===== config.mk =====
export PLATFORM = ihp-sg13g2
export DESIGN_NAME = histogram_accum_ctrl
export DESIGN_NICKNAME = d
export VERILOG_FILES = /design/src/rtl/histogram_accum_ctrl.sv
export SDC_FILE = /design/constraint.sdc
export NUM_CORES = 1
export LEC_CHECK = 0
export BUFFER_PORTS_ARGS = -buffer_cell sg13g2_buf_2
export CORE_MARGIN = 18
export CORE_UTILIZATION = 39
export DETAILED_ROUTE_END_ITERATION = 8
export GPL_TIMING_DRIVEN = 0
export PLACE_DENSITY = 0.6
export RECOVER_POWER = 100
export SLEW_MARGIN = 20
export SYNTH_ARGS = -nofsm -noshare
export SYNTH_HDL_FRONTEND = slang
export SYNTH_SLANG_ARGS = --single-unit

===== constraint.sdc =====
create_clock -name clk_i -period 2.4 [get_ports clk_i]
set_input_delay 0.24 -clock clk_i [delete_from_list [all_inputs] [get_ports clk_i]]
set_output_delay 0.24 -clock clk_i [all_outputs]
set_load 0.1 [all_outputs]

===== src/rtl/histogram_accum_ctrl.sv =====
// ---------------------------------------------------------------------------
// histogram_accum_ctrl
//
// Purpose:
//   Runs one frame through an external single dual-address histogram RAM.
//   The RAM has a 1-cycle registered read and returns the pre-write value when
//   the same address is read and written in one cycle. A frame has three phases:
//     - clear every bin to zero,
//     - count one hit per pixel at full rate (read-modify-write with forwarding),
//     - stream every bin out over a valid/ready interface.
//
// Build option:
//   HIST_SAT_EN  when defined, a bin counter saturates at all-ones. When it is
//                undefined, a bin counter wraps to zero.
//
// Ports:
//   clk_i, rst_i            clock, asynchronous active-high reset
//   start_i                 begin a frame (only honoured while idle)
//   busy_o, done_o          frame in progress / 1-cycle completion pulse
//   pix_valid_i/ready_o     pixel stream handshake
//   pix_data_i, pix_last_i  pixel bin index, last pixel of frame
//   bin_valid_o/ready_i     readout handshake
//   bin_data_o, bin_addr_o  bin count and its index
//   bin_last_o              marks bin C_DEPTH-1
//   ram_we_o, ram_waddr_o, ram_wdata_o, ram_raddr_o, ram_rdata_i
//                           histogram RAM write/read ports
// ---------------------------------------------------------------------------
module histogram_accum_ctrl #(
  parameter  int C_DATA_WIDTH = 16,
  parameter  int C_DEPTH      = 256,
  localparam int C_AW         = $clog2(C_DEPTH)
) (
  input  logic                    clk_i,
  input  logic                    rst_i,
  input  logic                    start_i,
  output logic                    busy_o,
  output logic                    done_o,
  input  logic                    pix_valid_i,
  output logic                    pix_ready_o,
  input  logic [C_AW-1:0]         pix_data_i,
  input  logic                    pix_last_i,
  output logic                    bin_valid_o,
  input  logic                    bin_ready_i,
  output logic [C_DATA_WIDTH-1:0] bin_data_o,
  output logic [C_AW-1:0]         bin_addr_o,
  output logic                    bin_last_o,
  output logic                    ram_we_o,
  output logic [C_AW-1:0]         ram_waddr_o,
  output logic [C_DATA_WIDTH-1:0] ram_wdata_o,
  output logic [C_AW-1:0]         ram_raddr_o,
  input  logic [C_DATA_WIDTH-1:0] ram_rdata_i
);

  typedef enum logic [2:0] {
    ST_IDLE    = 3'd0,
    ST_CLEAR   = 3'd1,
    ST_ACCUM   = 3'd2,
    ST_DRAIN   = 3'd3,
    ST_RD_REQ  = 3'd4,
    ST_RD_DATA = 3'd5,
    ST_DONE    = 3'd6
  } state_t;

  localparam logic [C_AW-1:0]         C_LAST_BIN = C_AW'(C_DEPTH - 1);
  localparam logic [C_AW-1:0]         C_AW_ONE   = C_AW'(1);
  localparam logic [C_DATA_WIDTH-1:0] C_DW_ONE   = C_DATA_WIDTH'(1);

  state_t                  state_q, state_d;
  logic [C_AW-1:0]         cnt_q, cnt_d;          // clear index, then readout bin index
  logic                    s1_valid_q, s1_valid_d;
  logic [C_AW-1:0]         s1_addr_q, s1_addr_d;
  logic                    wr_valid_q, wr_valid_d; // an S1 write happened last cycle
  logic [C_AW-1:0]         wr_addr_q, wr_addr_d;
  logic [C_DATA_WIDTH-1:0] last_wdata_q, last_wdata_d;

  logic                    accept_s;
  logic                    fwd_s;
  logic [C_DATA_WIDTH-1:0] old_s;
  logic [C_DATA_WIDTH-1:0] new_s;

  // Bin increment; the overflow behaviour is a build-time choice.
  function automatic logic [C_DATA_WIDTH-1:0] bin_inc(input logic [C_DATA_WIDTH-1:0] v);
`ifdef HIST_SAT_EN
    return (v == {C_DATA_WIDTH{1'b1}}) ? v : (v + C_DW_ONE);
`else
    return v + C_DW_ONE;
`endif
  endfunction

  assign accept_s = (state_q == ST_ACCUM) && pix_valid_i;

  // The RAM returned the value from before last cycle's write to the same bin,
  // so the freshly written count has to be taken from the local copy.
  assign fwd_s = wr_valid_q && (wr_addr_q == s1_addr_q);
  assign old_s = fwd_s ? last_wdata_q : ram_rdata_i;
  assign new_s = bin_inc(old_s);

  // State, counter and pipeline registers.
  always_ff @(posedge clk_i or posedge rst_i) begin
    if (rst_i) begin
      state_q      <= ST_IDLE;
      cnt_q        <= '0;
      s1_valid_q   <= 1'b0;
      s1_addr_q    <= '0;
      wr_valid_q   <= 1'b0;
      wr_addr_q    <= '0;
      last_wdata_q <= '0;
    end else begin
      state_q      <= state_d;
      cnt_q        <= cnt_d;
      s1_valid_q   <= s1_valid_d;
      s1_addr_q    <= s1_addr_d;
      wr_valid_q   <= wr_valid_d;
      wr_addr_q    <= wr_addr_d;
      last_wdata_q <= last_wdata_d;
    end
  end

  // Accumulate pipeline next-state: S0 accept feeds S1, S1 write feeds forwarding.
  always_comb begin
    s1_valid_d   = accept_s;
    s1_addr_d    = s1_addr_q;
    wr_valid_d   = s1_valid_q;
    wr_addr_d    = s1_addr_q;
    last_wdata_d = last_wdata_q;
    if (accept_s) begin
      s1_addr_d = pix_data_i;
    end else begin
      s1_addr_d = s1_addr_q;
    end
    if (s1_valid_q) begin
      last_wdata_d = new_s;
    end else begin
      last_wdata_d = last_wdata_q;
    end
  end

  // Frame sequencer next-state and all outputs.
  always_comb begin
    state_d     = state_q;
    cnt_d       = cnt_q;
    busy_o      = (state_q != ST_IDLE);
    done_o      = 1'b0;
    pix_ready_o = 1'b0;
    bin_valid_o = 1'b0;
    bin_data_o  = '0;
    bin_addr_o  = '0;
    bin_last_o  = 1'b0;
    ram_raddr_o = '0;
    // S1 writes only exist in ACCUM/DRAIN, so they never collide with CLEAR.
    ram_we_o    = s1_valid_q;
    ram_waddr_o = s1_valid_q ? s1_addr_q : '0;
    ram_wdata_o = s1_valid_q ? new_s : '0;

    case (state_q)
      ST_IDLE: begin
        if (start_i) begin
          state_d = ST_CLEAR;
          cnt_d   = '0;
        end else begin
          state_d = ST_IDLE;
        end
      end

      ST_CLEAR: begin
        ram_we_o    = 1'b1;
        ram_waddr_o = cnt_q;
        ram_wdata_o = '0;
        if (cnt_q == C_LAST_BIN) begin
          state_d = ST_ACCUM;
          cnt_d   = '0;
        end else begin
          cnt_d   = cnt_q + C_AW_ONE;
        end
      end

      ST_ACCUM: begin
        pix_ready_o = 1'b1;
        ram_raddr_o = pix_data_i;
        if (accept_s && pix_last_i) begin
          state_d = ST_DRAIN;
        end else begin
          state_d = ST_ACCUM;
        end
      end

      ST_DRAIN: begin
        cnt_d   = '0;
        state_d = ST_RD_REQ;
      end

      ST_RD_REQ: begin
        ram_raddr_o = cnt_q;
        state_d     = ST_RD_DATA;
      end

      ST_RD_DATA: begin
        // Read address is held, so the RAM output stays stable while stalled.
        ram_raddr_o = cnt_q;
        bin_valid_o = 1'b1;
        bin_data_o  = ram_rdata_i;
        bin_addr_o  = cnt_q;
        bin_last_o  = (cnt_q == C_LAST_BIN);
        if (bin_ready_i) begin
          if (cnt_q == C_LAST_BIN) begin
            state_d = ST_DONE;
          end else begin
            cnt_d   = cnt_q + C_AW_ONE;
            state_d = ST_RD_REQ;
          end
        end else begin
          state_d = ST_RD_DATA;
        end
      end

      ST_DONE: begin
        done_o  = 1'b1;
        state_d = ST_IDLE;
      end

      default: begin
        state_d = ST_IDLE;
      end
    endcase
  end

endmodule


## Yosys cells after proc, flatten, opt, wreduce, memory -nomap -nowiden

Cells that the tools add are included.

- Register bits after elaboration: 45
- Bits of input ports: 30
- Logic and storage cells: 53

- Add/sub/neg operators: 2
- Equality and inequality tests: 12
- Multiplexer cells: 24
- Reductions and logical operators: 8

Operators with widths:

| cell | count |
|---|---|
| 16-bit two-way mux | 4 |
| 8-bit two-way mux | 7 |
| 8-bit case mux with 4 select lines | 1 |
| 3-bit case mux with 6 select lines | 1 |
| 16-bit by 1-bit adder with 16-bit output, second input constant | 1 |
| 8-bit case mux with 2 select lines | 1 |
| 3-bit equality test, second input constant | 3 |
| 8-bit by 1-bit adder with 8-bit output, second input constant | 1 |
| 8-bit equality test | 1 |
| 8-bit equality test, second input constant | 1 |
| 2-bit inequality test, second input constant | 4 |
| 1-bit two-way mux | 7 |
| 3-bit by 2-bit equality test with 1-bit output, second input constant | 2 |
| 3-bit two-way mux | 2 |
| 4-bit AND reduction | 1 |
| 4-bit nonzero test | 1 |
| 3-bit by 1-bit equality test with 1-bit output, second input constant | 1 |
| 1-bit logical AND | 3 |
| 3-bit logical NOT | 1 |
| 3-bit nonzero test | 1 |
| 2-bit two-way mux | 1 |
| 2-bit OR reduction | 1 |

## Depth between registers and ports, before layout

Gate-level depths: netlist of run 1.

- Word-level depth: 6
- Depth in mapped cells: 9
- Mapped depth without buffers: 5

## Least setup slack after synthesis of run 1

No wires, ideal clock.

- Path type: flip-flop to output port
- From: register state_q[1]
- To: output port bin_last_o
- Arrival: 1.874 ns
- Required time: 2.160 ns
- Path slack: 0.286 ns
- Cell stages (with the launch flop): 6
- Path buffers: 3
- Cell sequence: dfrbpq_1 -> buf_1 -> nand2b_1 -> buf_2 -> buf_1 -> nor4_1

- Cells in the longest elaborated chain, start to end: 2

Ends and longest elaborated chain:

| element | RTL line | source |
|---|---|---|
| from (decl) | 68 | `state_t state_q, state_d;` |
| from (signal assigned) | 109 | `state_q <= state_d;` |
| 3-bit equality test | 155 | `case (state_q)` |
| 1-bit two-way mux | 155 |  |
| to (decl) | 46 | `output logic bin_last_o,` |

No other way between the ends.

## Final worst setup path of run 1

- From: register state_q[1]
- To: output port ram_waddr_o[5]

- Cells in the longest elaborated chain, start to end: 2

Ends and longest elaborated chain:

| element | RTL line | source |
|---|---|---|
| 3-bit by 1-bit equality test with 1-bit output | 155 |  |
| 8-bit two-way mux | 155 |  |
| to (decl) | 48 | `output logic [C_AW-1:0] ram_waddr_o,` |

No other way between the ends.

==> flow_summary.toml, run 1 <==
[run_status]
run_status = "completed"

[min_path]
holdCritStartpoint = "s1_valid_q$_DFF_PP0_"
min_path_type = "register to register"

[clock_network]
cts_hold_buffers = 0
clkLatencyLatePin_ps = 230
tritoncts = "built"
ctsHtreeMaxLevel = 3
number_of_instances_resized_during_post_cts_repair = 0
clock_path_buffers = 2
cts_buffers = 9
clk_pin_slew_worst_paths_ps = 50
cts_num_sinks = 45
cts.root.buffer_cell = "buf_4"

[worst_setup_path]
worst_ep_required_time_ps = 2160
arrival_ps = 1920
reg2reg_from = "cnt_q[2]$_DFFE_PP0P_"
timing.critical_path.from = "state_q[1]$_DFFE_PP0P_"
crit_type = "register to output port"
critical_path_startpoint_category = "register"
endpoint_kind = "output port"
path_max_fanout = 8

[final_layout]
post-route-util = 0.4632
fillCellCount = 1066
most_common_cell_after_layout_fill_and_taps_aside = "buf_1"
final_nets = 599
layout-drive-gt1-share = 0.1316
antenna_cells_inserted = 0
design_area_um2 = 7294
layoutNonFillerInstCount = 570
layout_common_cells = "buf_1, buf_2, dfrbpq_1"
area.growth.synth_to_final_pct = 16.08

[pwr]
power_mw = 2.638
power.share.combinational = 0.400
share_clk_of_total_power = 0.119
leakagePower_nw = 542.4
power.share.sequential = 0.480
irDropWorstVdd_mv = 4.544
power.net_switching_mw = 1.002
powerDensity_nw_per_um2 = 361.7
internal_power_mw = 1.636
switching_share = 0.3798

[timing]
timing.hold.ws_ps = 204.4
fin_tns_setup_ps = 0
hold_viol_final = 0
rsz0062_at_grt = "false"
post-route-min-period_ps = 2161
drv_fanout = 0
max_slew_margin = 0.8212
achievable_freq_mhz = 462.7
worstMarginPinSlew_ps = 448.4
setup_viol_count_final = 0
final.setup.worst_slack_ps = 238.7
timing.final.max_slew_violations = 0
timing.final.crit_share = 0.9006
fin_skew_ps = 12.36

[grt]
grt_pass1_wl_um = 24420
grt_antenna_before_repair = 0
final_global_route_overflow_total = 0
global_route_usage_sum = 0.08174
grt_start_max_net_pins = 9
grt_pass1_vias = 3520

[synth]
mappedNetlistNets = 467
total_standard_cell_area_after_synthesis_um2 = 6283
ys_types = 34
ys_warn_count = 1
netlist_instances = 437
syn_area_per_cell_um2 = 14.38
postSynthRegisterBits = 45
synth_seq_area_share = 0.3509

[detailed_routing]
metal4RoutedLength_um = 590
antenna_left = 0
drt-metal2-wl_um = 8444
wl_per_cell_um = 27.99
detailed_route_via_count = 3500
drc = 0
dr_wl_metal3_um = 6920
drt-pass1-iter-count = 4
drt_via_density = 6.140
totalWireLength_um = 15950
dr.first_iter.drc_count = 259

[floorplanning]
die_area_um2 = 26550
io-pin-count = 92
well_tap_count = 0
die_x_um = 162.9
core_um2 = 15750
die_y_um = 162.9
core.rowCount = 33
initial_cell_density_of_the_core = 0.3990

[place]
place_ws_ps = 333.1
hpwl_um = 13130
dp.cells = 557
place_congestion = 0.5511
io_buffers = 89
place_area_um2 = 7316

[job]
drv_cap = 0
-- state kept, by name (all words and copies together) (netlist names) --
| signal | cells |
|---|---|
| state_q | 3 |
| s1_valid_q | 1 |
| wr_valid_q | 1 |
| wr_addr_q | 8 |
| cnt_q | 8 |
| s1_addr_q | 8 |
| last_wdata_q | 16 |
-- worst max-delay path, stage by stage, from the launching register on --
cell	delay (ps)
dfrbpq_1	170
buf_1	130
nand2b_1	120
buf_2	120
nor2_1	270
buf_1	170
buf_1	200
nand2_1	90
o21ai_1	50
buf_1	370
-- routing by layer --
| layer | GRT usage | vias up | share of wire |
|---|---|---|---|
| Metal5 | 0 | - | 0 |
| Metal4 | 0.001718 | 0 | 0.037 |
| Metal3 | 0.1264 | 83 | 0.43 |
| Metal2 | 0.2084 | 1625 | 0.53 |
| Metal1 | - | 1792 | - |
-- logic make-up after synthesis --
family / count (synthesis) / synth area share
flops: 45 / 0.3509
simple gates: 170 / 0.2484
buf+inv: 80 / 0.1144
xor+xnor: 34 / 0.07855
mux: 25 / 0.07480
compound gates: 83 / 0.1330
-- synthesized netlist by cell type (all sizes together) --
master,number,area [µm²]
buf,47,538.9
dfrbpq,45,2204
o21ai,40,362.9
inv,33,179.6
nand2,31,225.0
and2,30,272.2
xnor2,28,406.4
nor2,27,203.2
mux2,25,469.9
a22oi,21,227.8
nand3,17,154.2
nor3,17,168.7
nand4,14,152.4
a21oi,11,99.79
nor4,11,119.8
a21o,8,101.6
nand2b,6,54.43
xor2,6,87.09
and4,4,59.88
a221oi,3,43.55
and3,3,38.10
nor2b,3,27.22
nand3b,2,25.40
or2,2,18.14
or3,2,27.22
or4,1,14.52
-- power by group through the flow --
stage | clock, mW | combinational, mW | sequential [mW]
floorplan | 0 | 0.832 | 1.26
global placement | 0 | 1.05 | 1.28
detailed placement | 0 | 1.09 | 1.28
CTS | 0.323 | 1.09 | 1.27
global route | 0.355 | 1.13 | 1.28
finish | 0.314 | 1.06 | 1.27
-- what timing repair did --
| action | in CTS | in global routing |
|---|---|---|
| endpoints found under the hold margin | 0 | 0 |
| endpoints found under the setup margin | 0 | 6 |
| setup buffers | 0 | 1 |
-- area by class of cell --
type,instances,area [µm²],share of cell area
Multi-Input combinational cell,312,3353,0.4597
Clock buffer,9,130.6,0.01791
Clock inverter,3,16.33,0.002239
Inverter,33,179.6,0.02463
Sequential cell,45,2205,0.3022
Buffer,47,460.9,0.06318
Timing Repair Buffer,121,948.9,0.1301
-- final timing paths --
check                                                end  slack (ps)  depth (start not counted)
worst max-delay path                      ram_waddr_o[5]         240                          9
worst min-delay path                wr_valid_q$_DFF_PP0_         200                          0
max in group asynchronous       s1_addr_q[5]$_DFFE_PP0P_        1560                          5
worst min register to register      wr_valid_q$_DFF_PP0_         200                          0
worst max register to register      cnt_q[6]$_DFFE_PP0P_         400                         11
min in group asynchronous           wr_valid_q$_DFF_PP0_         550                          4
Note: power is estimated with default switching activity, not from simulation.
==> run 2: changes to the inputs <==
REMOVE_ABC_BUFFERS = 1   (was not set)
==> flow_summary.toml, run 2 (synthesis gave the netlist of run 1 again) <==
[pwr]
switching_share = 0.3822
leakagePower_nw = 577.4
power.share.combinational = 0.366
irDropWorstVdd_mv = 5.911
power.share.sequential = 0.507
share_clk_of_total_power = 0.127
internal_power_mw = 1.588
power.net_switching_mw = 0.9831
powerDensity_nw_per_um2 = 371.1

[place]
place_ws_ps = 432.0
place_congestion = 0.5390
dp.cells = 523
hpwl_um = 11680
io_buffers = 91

[clock_network]
clk_pin_slew_worst_paths_ps = 50
cts_setup_buffers = 0
clock_path_buffers = 2
clkLatencyLatePin_ps = 230
cts_buffers = 9
ctsHtreeMaxLevel = 3
number_of_instances_resized_during_post_cts_repair = 0
tritoncts = "built"
cts_num_sinks = 45
cts_hold_buffers = 0
cts.root.buffer_cell = "buf_4"

[grt]
grt_antenna_before_repair = 0
grt_pass1_vias = 3325
use_metal4 = 0.0005154
final_global_route_overflow_total = 0
global_route_usage_sum = 0.07423
grt_start_max_net_pins = 9
grt_pass1_wl_um = 22350
grt.metal2_usage = 0.1890
gr-usage-metal3 = 0.1158
grt-busiest-layer = "Metal2"

[detailed_routing]
totalWireLength_um = 14580
antenna_left = 0
wl_per_cell_um = 27.26
drt_via_density = 6.198
detailed_route_via_count = 3316
drc = 0
drt-pass1-iter-count = 4
dr.first_iter.drc_count = 176

[timing]
rsz0062_at_grt = "false"
timing.final.crit_share = 0.8989
hold_viol_final = 0
timing.final.max_slew_violations = 0
achievable_freq_mhz = 463.5
post-route-min-period_ps = 2157
fin_skew_ps = 5.002
drv_fanout = 0
max_slew_margin = 0.8168
final.setup.worst_slack_ps = 242.7
fin_tns_setup_ps = 0
worstMarginPinSlew_ps = 459.4
setup_viol_count_final = 0
timing.hold.ws_ps = 205.2

[final_layout]
final_nets = 564
area.growth.synth_to_final_pct = 10.31
most_common_cell_after_layout_fill_and_taps_aside = "buf_1"
register_ranked_first_by_flip_flop_count = "last_wdata_q"
layoutNonFillerInstCount = 535
antenna_cells_inserted = 0
layout_common_cells = "buf_1, dfrbpq_1, buf_2"
layout-drive-gt1-share = 0.1271
max_ffs_per_register = 16

[worst_setup_path]
arrival_ps = 1920
r2r_setup_slk_ps = 780
endpoint_kind = "output port"
critical_path_startpoint_category = "register"
worst_ep_required_time_ps = 2160
crit_type = "register to output port"
path_max_fanout = 8

[run_status]
run_status = "completed"

[floorplanning]
core.rowCount = 33
die_y_um = 162.9
io-pin-count = 92
well_tap_count = 0
core_um2 = 15750
die_x_um = 162.9
die_area_um2 = 26550
initial_cell_density_of_the_core = 0.3990

[job]
drv_cap = 0

[min_path]
min_path_type = "primary input to register"
[run 2: cell count changes in the layout (fill, tap and decap cells not counted), sizes merged]
cell,change
buf,-33
dlygate4sd2,-2
[run 2: cell type report]
type                       count  area [µm²]
clock buffer                   9       130.6
clock inverter                 3       16.33
fill                        1004        8816
inverter                      33       179.6
multi-input combinational    312        3353
sequential                    45        2205
timing repair buffer         133        1047
[run 2: worst max-delay path, cell delays in order, from the launching register on]
cell	delay, ps
dfrbpq_1	220
xnor2_1	110
nand4_1	220
nor3_1	140
buf_1	200
buf_1	270
mux2_2	240
nor2_1	60
buf_2	230
[run 2: path summary, 6_finish.rpt]
path	startpoint	end	depth (start not counted)
worst max-delay path	s1_addr_q[0]$_DFFE_PP0P_	ram_wdata_o[0]	8
worst min-delay path	pix_data_i[2]	s1_addr_q[2]$_DFFE_PP0P_	2
worst max register to register	s1_addr_q[0]$_DFFE_PP0P_	last_wdata_q[0]$_DFFE_PP0P_	7
worst min register to register	s1_addr_q[3]$_DFFE_PP0P_	wr_addr_q[3]$_DFF_PP0_	0
max in group asynchronous	rst_i	wr_addr_q[4]$_DFF_PP0_	5
min in group asynchronous	rst_i	s1_valid_q$_DFF_PP0_	3
[run 2: power groups by stage]
stage,combinational (mW),clock [mW],sequential [mW]
after global placement,0.896,0,1.33
after detailed placement,0.961,0,1.32
after CTS,0.965,0.334,1.30
after global routing,1.02,0.363,1.32
final,0.941,0.327,1.30
after floorplan,0.715,0,1.29
[run 2: layer usage]
metal   up-vias  wire length [µm]
Metal1     1715                 -
Metal2     1533              7807
Metal3       68              6446
Metal5        -                 0
Metal4        0               328
[run 2: per-stage QoR]
stage / total power, mW / util / cell area, µm²
3_3_place_gp: 2.224 / 0.4172 / 6570
2_1_floorplan: 2.008 / - / 5744
3_5_place_dp: 2.277 / 0.4366 / 6875
6_report: 2.572 / 0.4401 / 6931
5_1_grt: 2.705 / 0.4401 / 6931
4_1_cts: 2.602 / 0.4459 / 7022
==> run 3: changes to the inputs <==
RECOVER_POWER = 50   (was 100)
==> flow_summary.toml, run 3 (synthesis gave the netlist of run 1 again) <==
[run_status]
run_status = "completed"

[clock_network]
tritoncts = "built"
cts_buffers = 9
number_of_instances_resized_during_post_cts_repair = 0
clock_path_buffers = 2
cts.root.buffer_cell = "buf_4"
cts_num_sinks = 45
clk_pin_slew_worst_paths_ps = 50
clkLatencyLatePin_ps = 230
cts_hold_buffers = 0
cts_setup_buffers = 0
ctsHtreeMaxLevel = 3

[timing]
hold_viol_final = 0
timing.hold.ws_ps = 207.5
timing.final.max_slew_violations = 0
rsz0062_at_grt = "false"
post-route-min-period_ps = 2143
fin_tns_setup_ps = 0
achievable_freq_mhz = 466.6
fin_skew_ps = 5.131
max_slew_margin = 0.8174
worstMarginPinSlew_ps = 457.9
timing.final.crit_share = 0.8930
setup_viol_count_final = 0
drv_fanout = 0

[floorplanning]
well_tap_count = 0
initial_cell_density_of_the_core = 0.3990
core.rowCount = 33
core_um2 = 15750
die_x_um = 162.9
die_area_um2 = 26550
io-pin-count = 92
die_y_um = 162.9

[final_layout]
post-route-util = 0.4449
seqCellArea_um2 = 2205
antenna_cells_inserted = 0
most_common_cell_after_layout_fill_and_taps_aside = "buf_2"
layout_common_cells = "buf_2, buf_1, dfrbpq_1"
area.growth.synth_to_final_pct = 11.49
final_nets = 564
layoutNonFillerInstCount = 535
layout-drive-gt1-share = 0.2037
fillCellCount = 995
multi_input_comb_area_um2 = 3353
max_ffs_per_register = 16
register_ranked_first_by_flip_flop_count = "last_wdata_q"

[worst_setup_path]
endpoint_kind = "output port"
arrival_ps = 1900
r2r_setup_slk_ps = 800
crit_type = "register to output port"
timing.critical_path.from = "s1_addr_q[0]$_DFFE_PP0P_"
critPathCapture = "ram_wdata_o[0]"
crit-reg2reg-capture = "last_wdata_q[0]$_DFFE_PP0P_"
rr_worst_depth = 7
path_max_fanout = 8
worst_ep_required_time_ps = 2160
critical_path_startpoint_category = "register"
reg2reg_from = "s1_addr_q[0]$_DFFE_PP0P_"

[detailed_routing]
drc = 0
wl_per_cell_um = 27.21
drt-pass1-iter-count = 4
antenna_left = 0
drt_via_density = 6.221
dr.first_iter.drc_count = 198
totalWireLength_um = 14560
detailed_route_via_count = 3328

[place]
hpwl_um = 11680
dp.cells = 523
io_buffers = 91
place_congestion = 0.5390

[pwr]
share_clk_of_total_power = 0.126
leakagePower_nw = 575.8
power.share.combinational = 0.369
powerDensity_nw_per_um2 = 368.8
internal_power_mw = 1.604
irDropWorstVdd_mv = 5.679
power.share.sequential = 0.505
switching_share = 0.3790
power.net_switching_mw = 0.9792

[grt]
grt_antenna_before_repair = 0
grt_pass1_vias = 3325
final_global_route_overflow_total = 0
global_route_usage_sum = 0.07423
grt_start_max_net_pins = 9
grt_pass1_wl_um = 22350

[job]
drv_cap = 0

[min_path]
min_path_type = "primary input to register"
==> run 3: cell types whose count changed in the layout (fill, tap and decap cells not counted) <==
cell   previous run  this run
buf_2            45        86
buf_1            88        47
==> run 3: metal layers <==
layer | track usage | wire, µm | vias up
Metal1 | - | - | 1716
Metal2 | 0.1890 | 7777 | 1533
Metal3 | 0.1158 | 6412 | 79
Metal4 | 0.0005154 | 369 | 0
Metal5 | 0 | 0 | -
==> run 3: per-stage QoR <==
step / setup WS, ps / instance area [µm²] / total power, mW
detailed placement: 432.0 / 6875 / 2.277
global route: 60.49 / 7005 / 2.722
floorplan: 76.42 / 5744 / 2.008
CTS: 220.7 / 7022 / 2.602
global placement: 67.05 / 6570 / 2.224
finish: 256.9 / 7005 / 2.584
==> run 3: critical path, cell delays in order (launching register included) <==
cell and delay (ps):
dfrbpq_1 220, xnor2_1 110, nand4_1 220, nor3_1 140, buf_1 200, buf_1 260, mux2_2 240, nor2_1 60
buf_2 230
==> run 3: layout make-up <==
class / count / area share
Multi-Input combinational cell: 312 / 0.4786
Sequential cell: 45 / 0.3147
Timing Repair Buffer: 133 / 0.1601
Inverter: 33 / 0.02564
Clock buffer: 9 / 0.01865
Clock inverter: 3 / 0.002331
==> run 3: worst min path at each step <==
stage / from / end / slack (ps) / cells past startpoint
after floorplan: s1_addr_q[0]$_DFFE_PP0P_ / wr_addr_q[0]$_DFF_PP0_ / 220 / 0
after global placement: s1_addr_q[7]$_DFFE_PP0P_ / wr_addr_q[7]$_DFF_PP0_ / 230 / 0
after detailed placement: s1_addr_q[1]$_DFFE_PP0P_ / wr_addr_q[1]$_DFF_PP0_ / 240 / 0
after CTS: pix_data_i[2] / s1_addr_q[2]$_DFFE_PP0P_ / 190 / 2
after global routing: pix_data_i[6] / s1_addr_q[6]$_DFFE_PP0P_ / 180 / 2
final: pix_last_i / state_q[0]$_DFFE_PP0P_ / 210 / 3
==> run 3: power groups by stage <==
stage	combinational [mW]	clock [mW]	sequential (mW)
2_1_floorplan	0.715	0	1.29
3_3_place_gp	0.896	0	1.33
3_5_place_dp	0.961	0	1.32
4_1_cts	0.965	0.334	1.30
5_1_grt	1.04	0.363	1.32
6_report	0.954	0.325	1.30
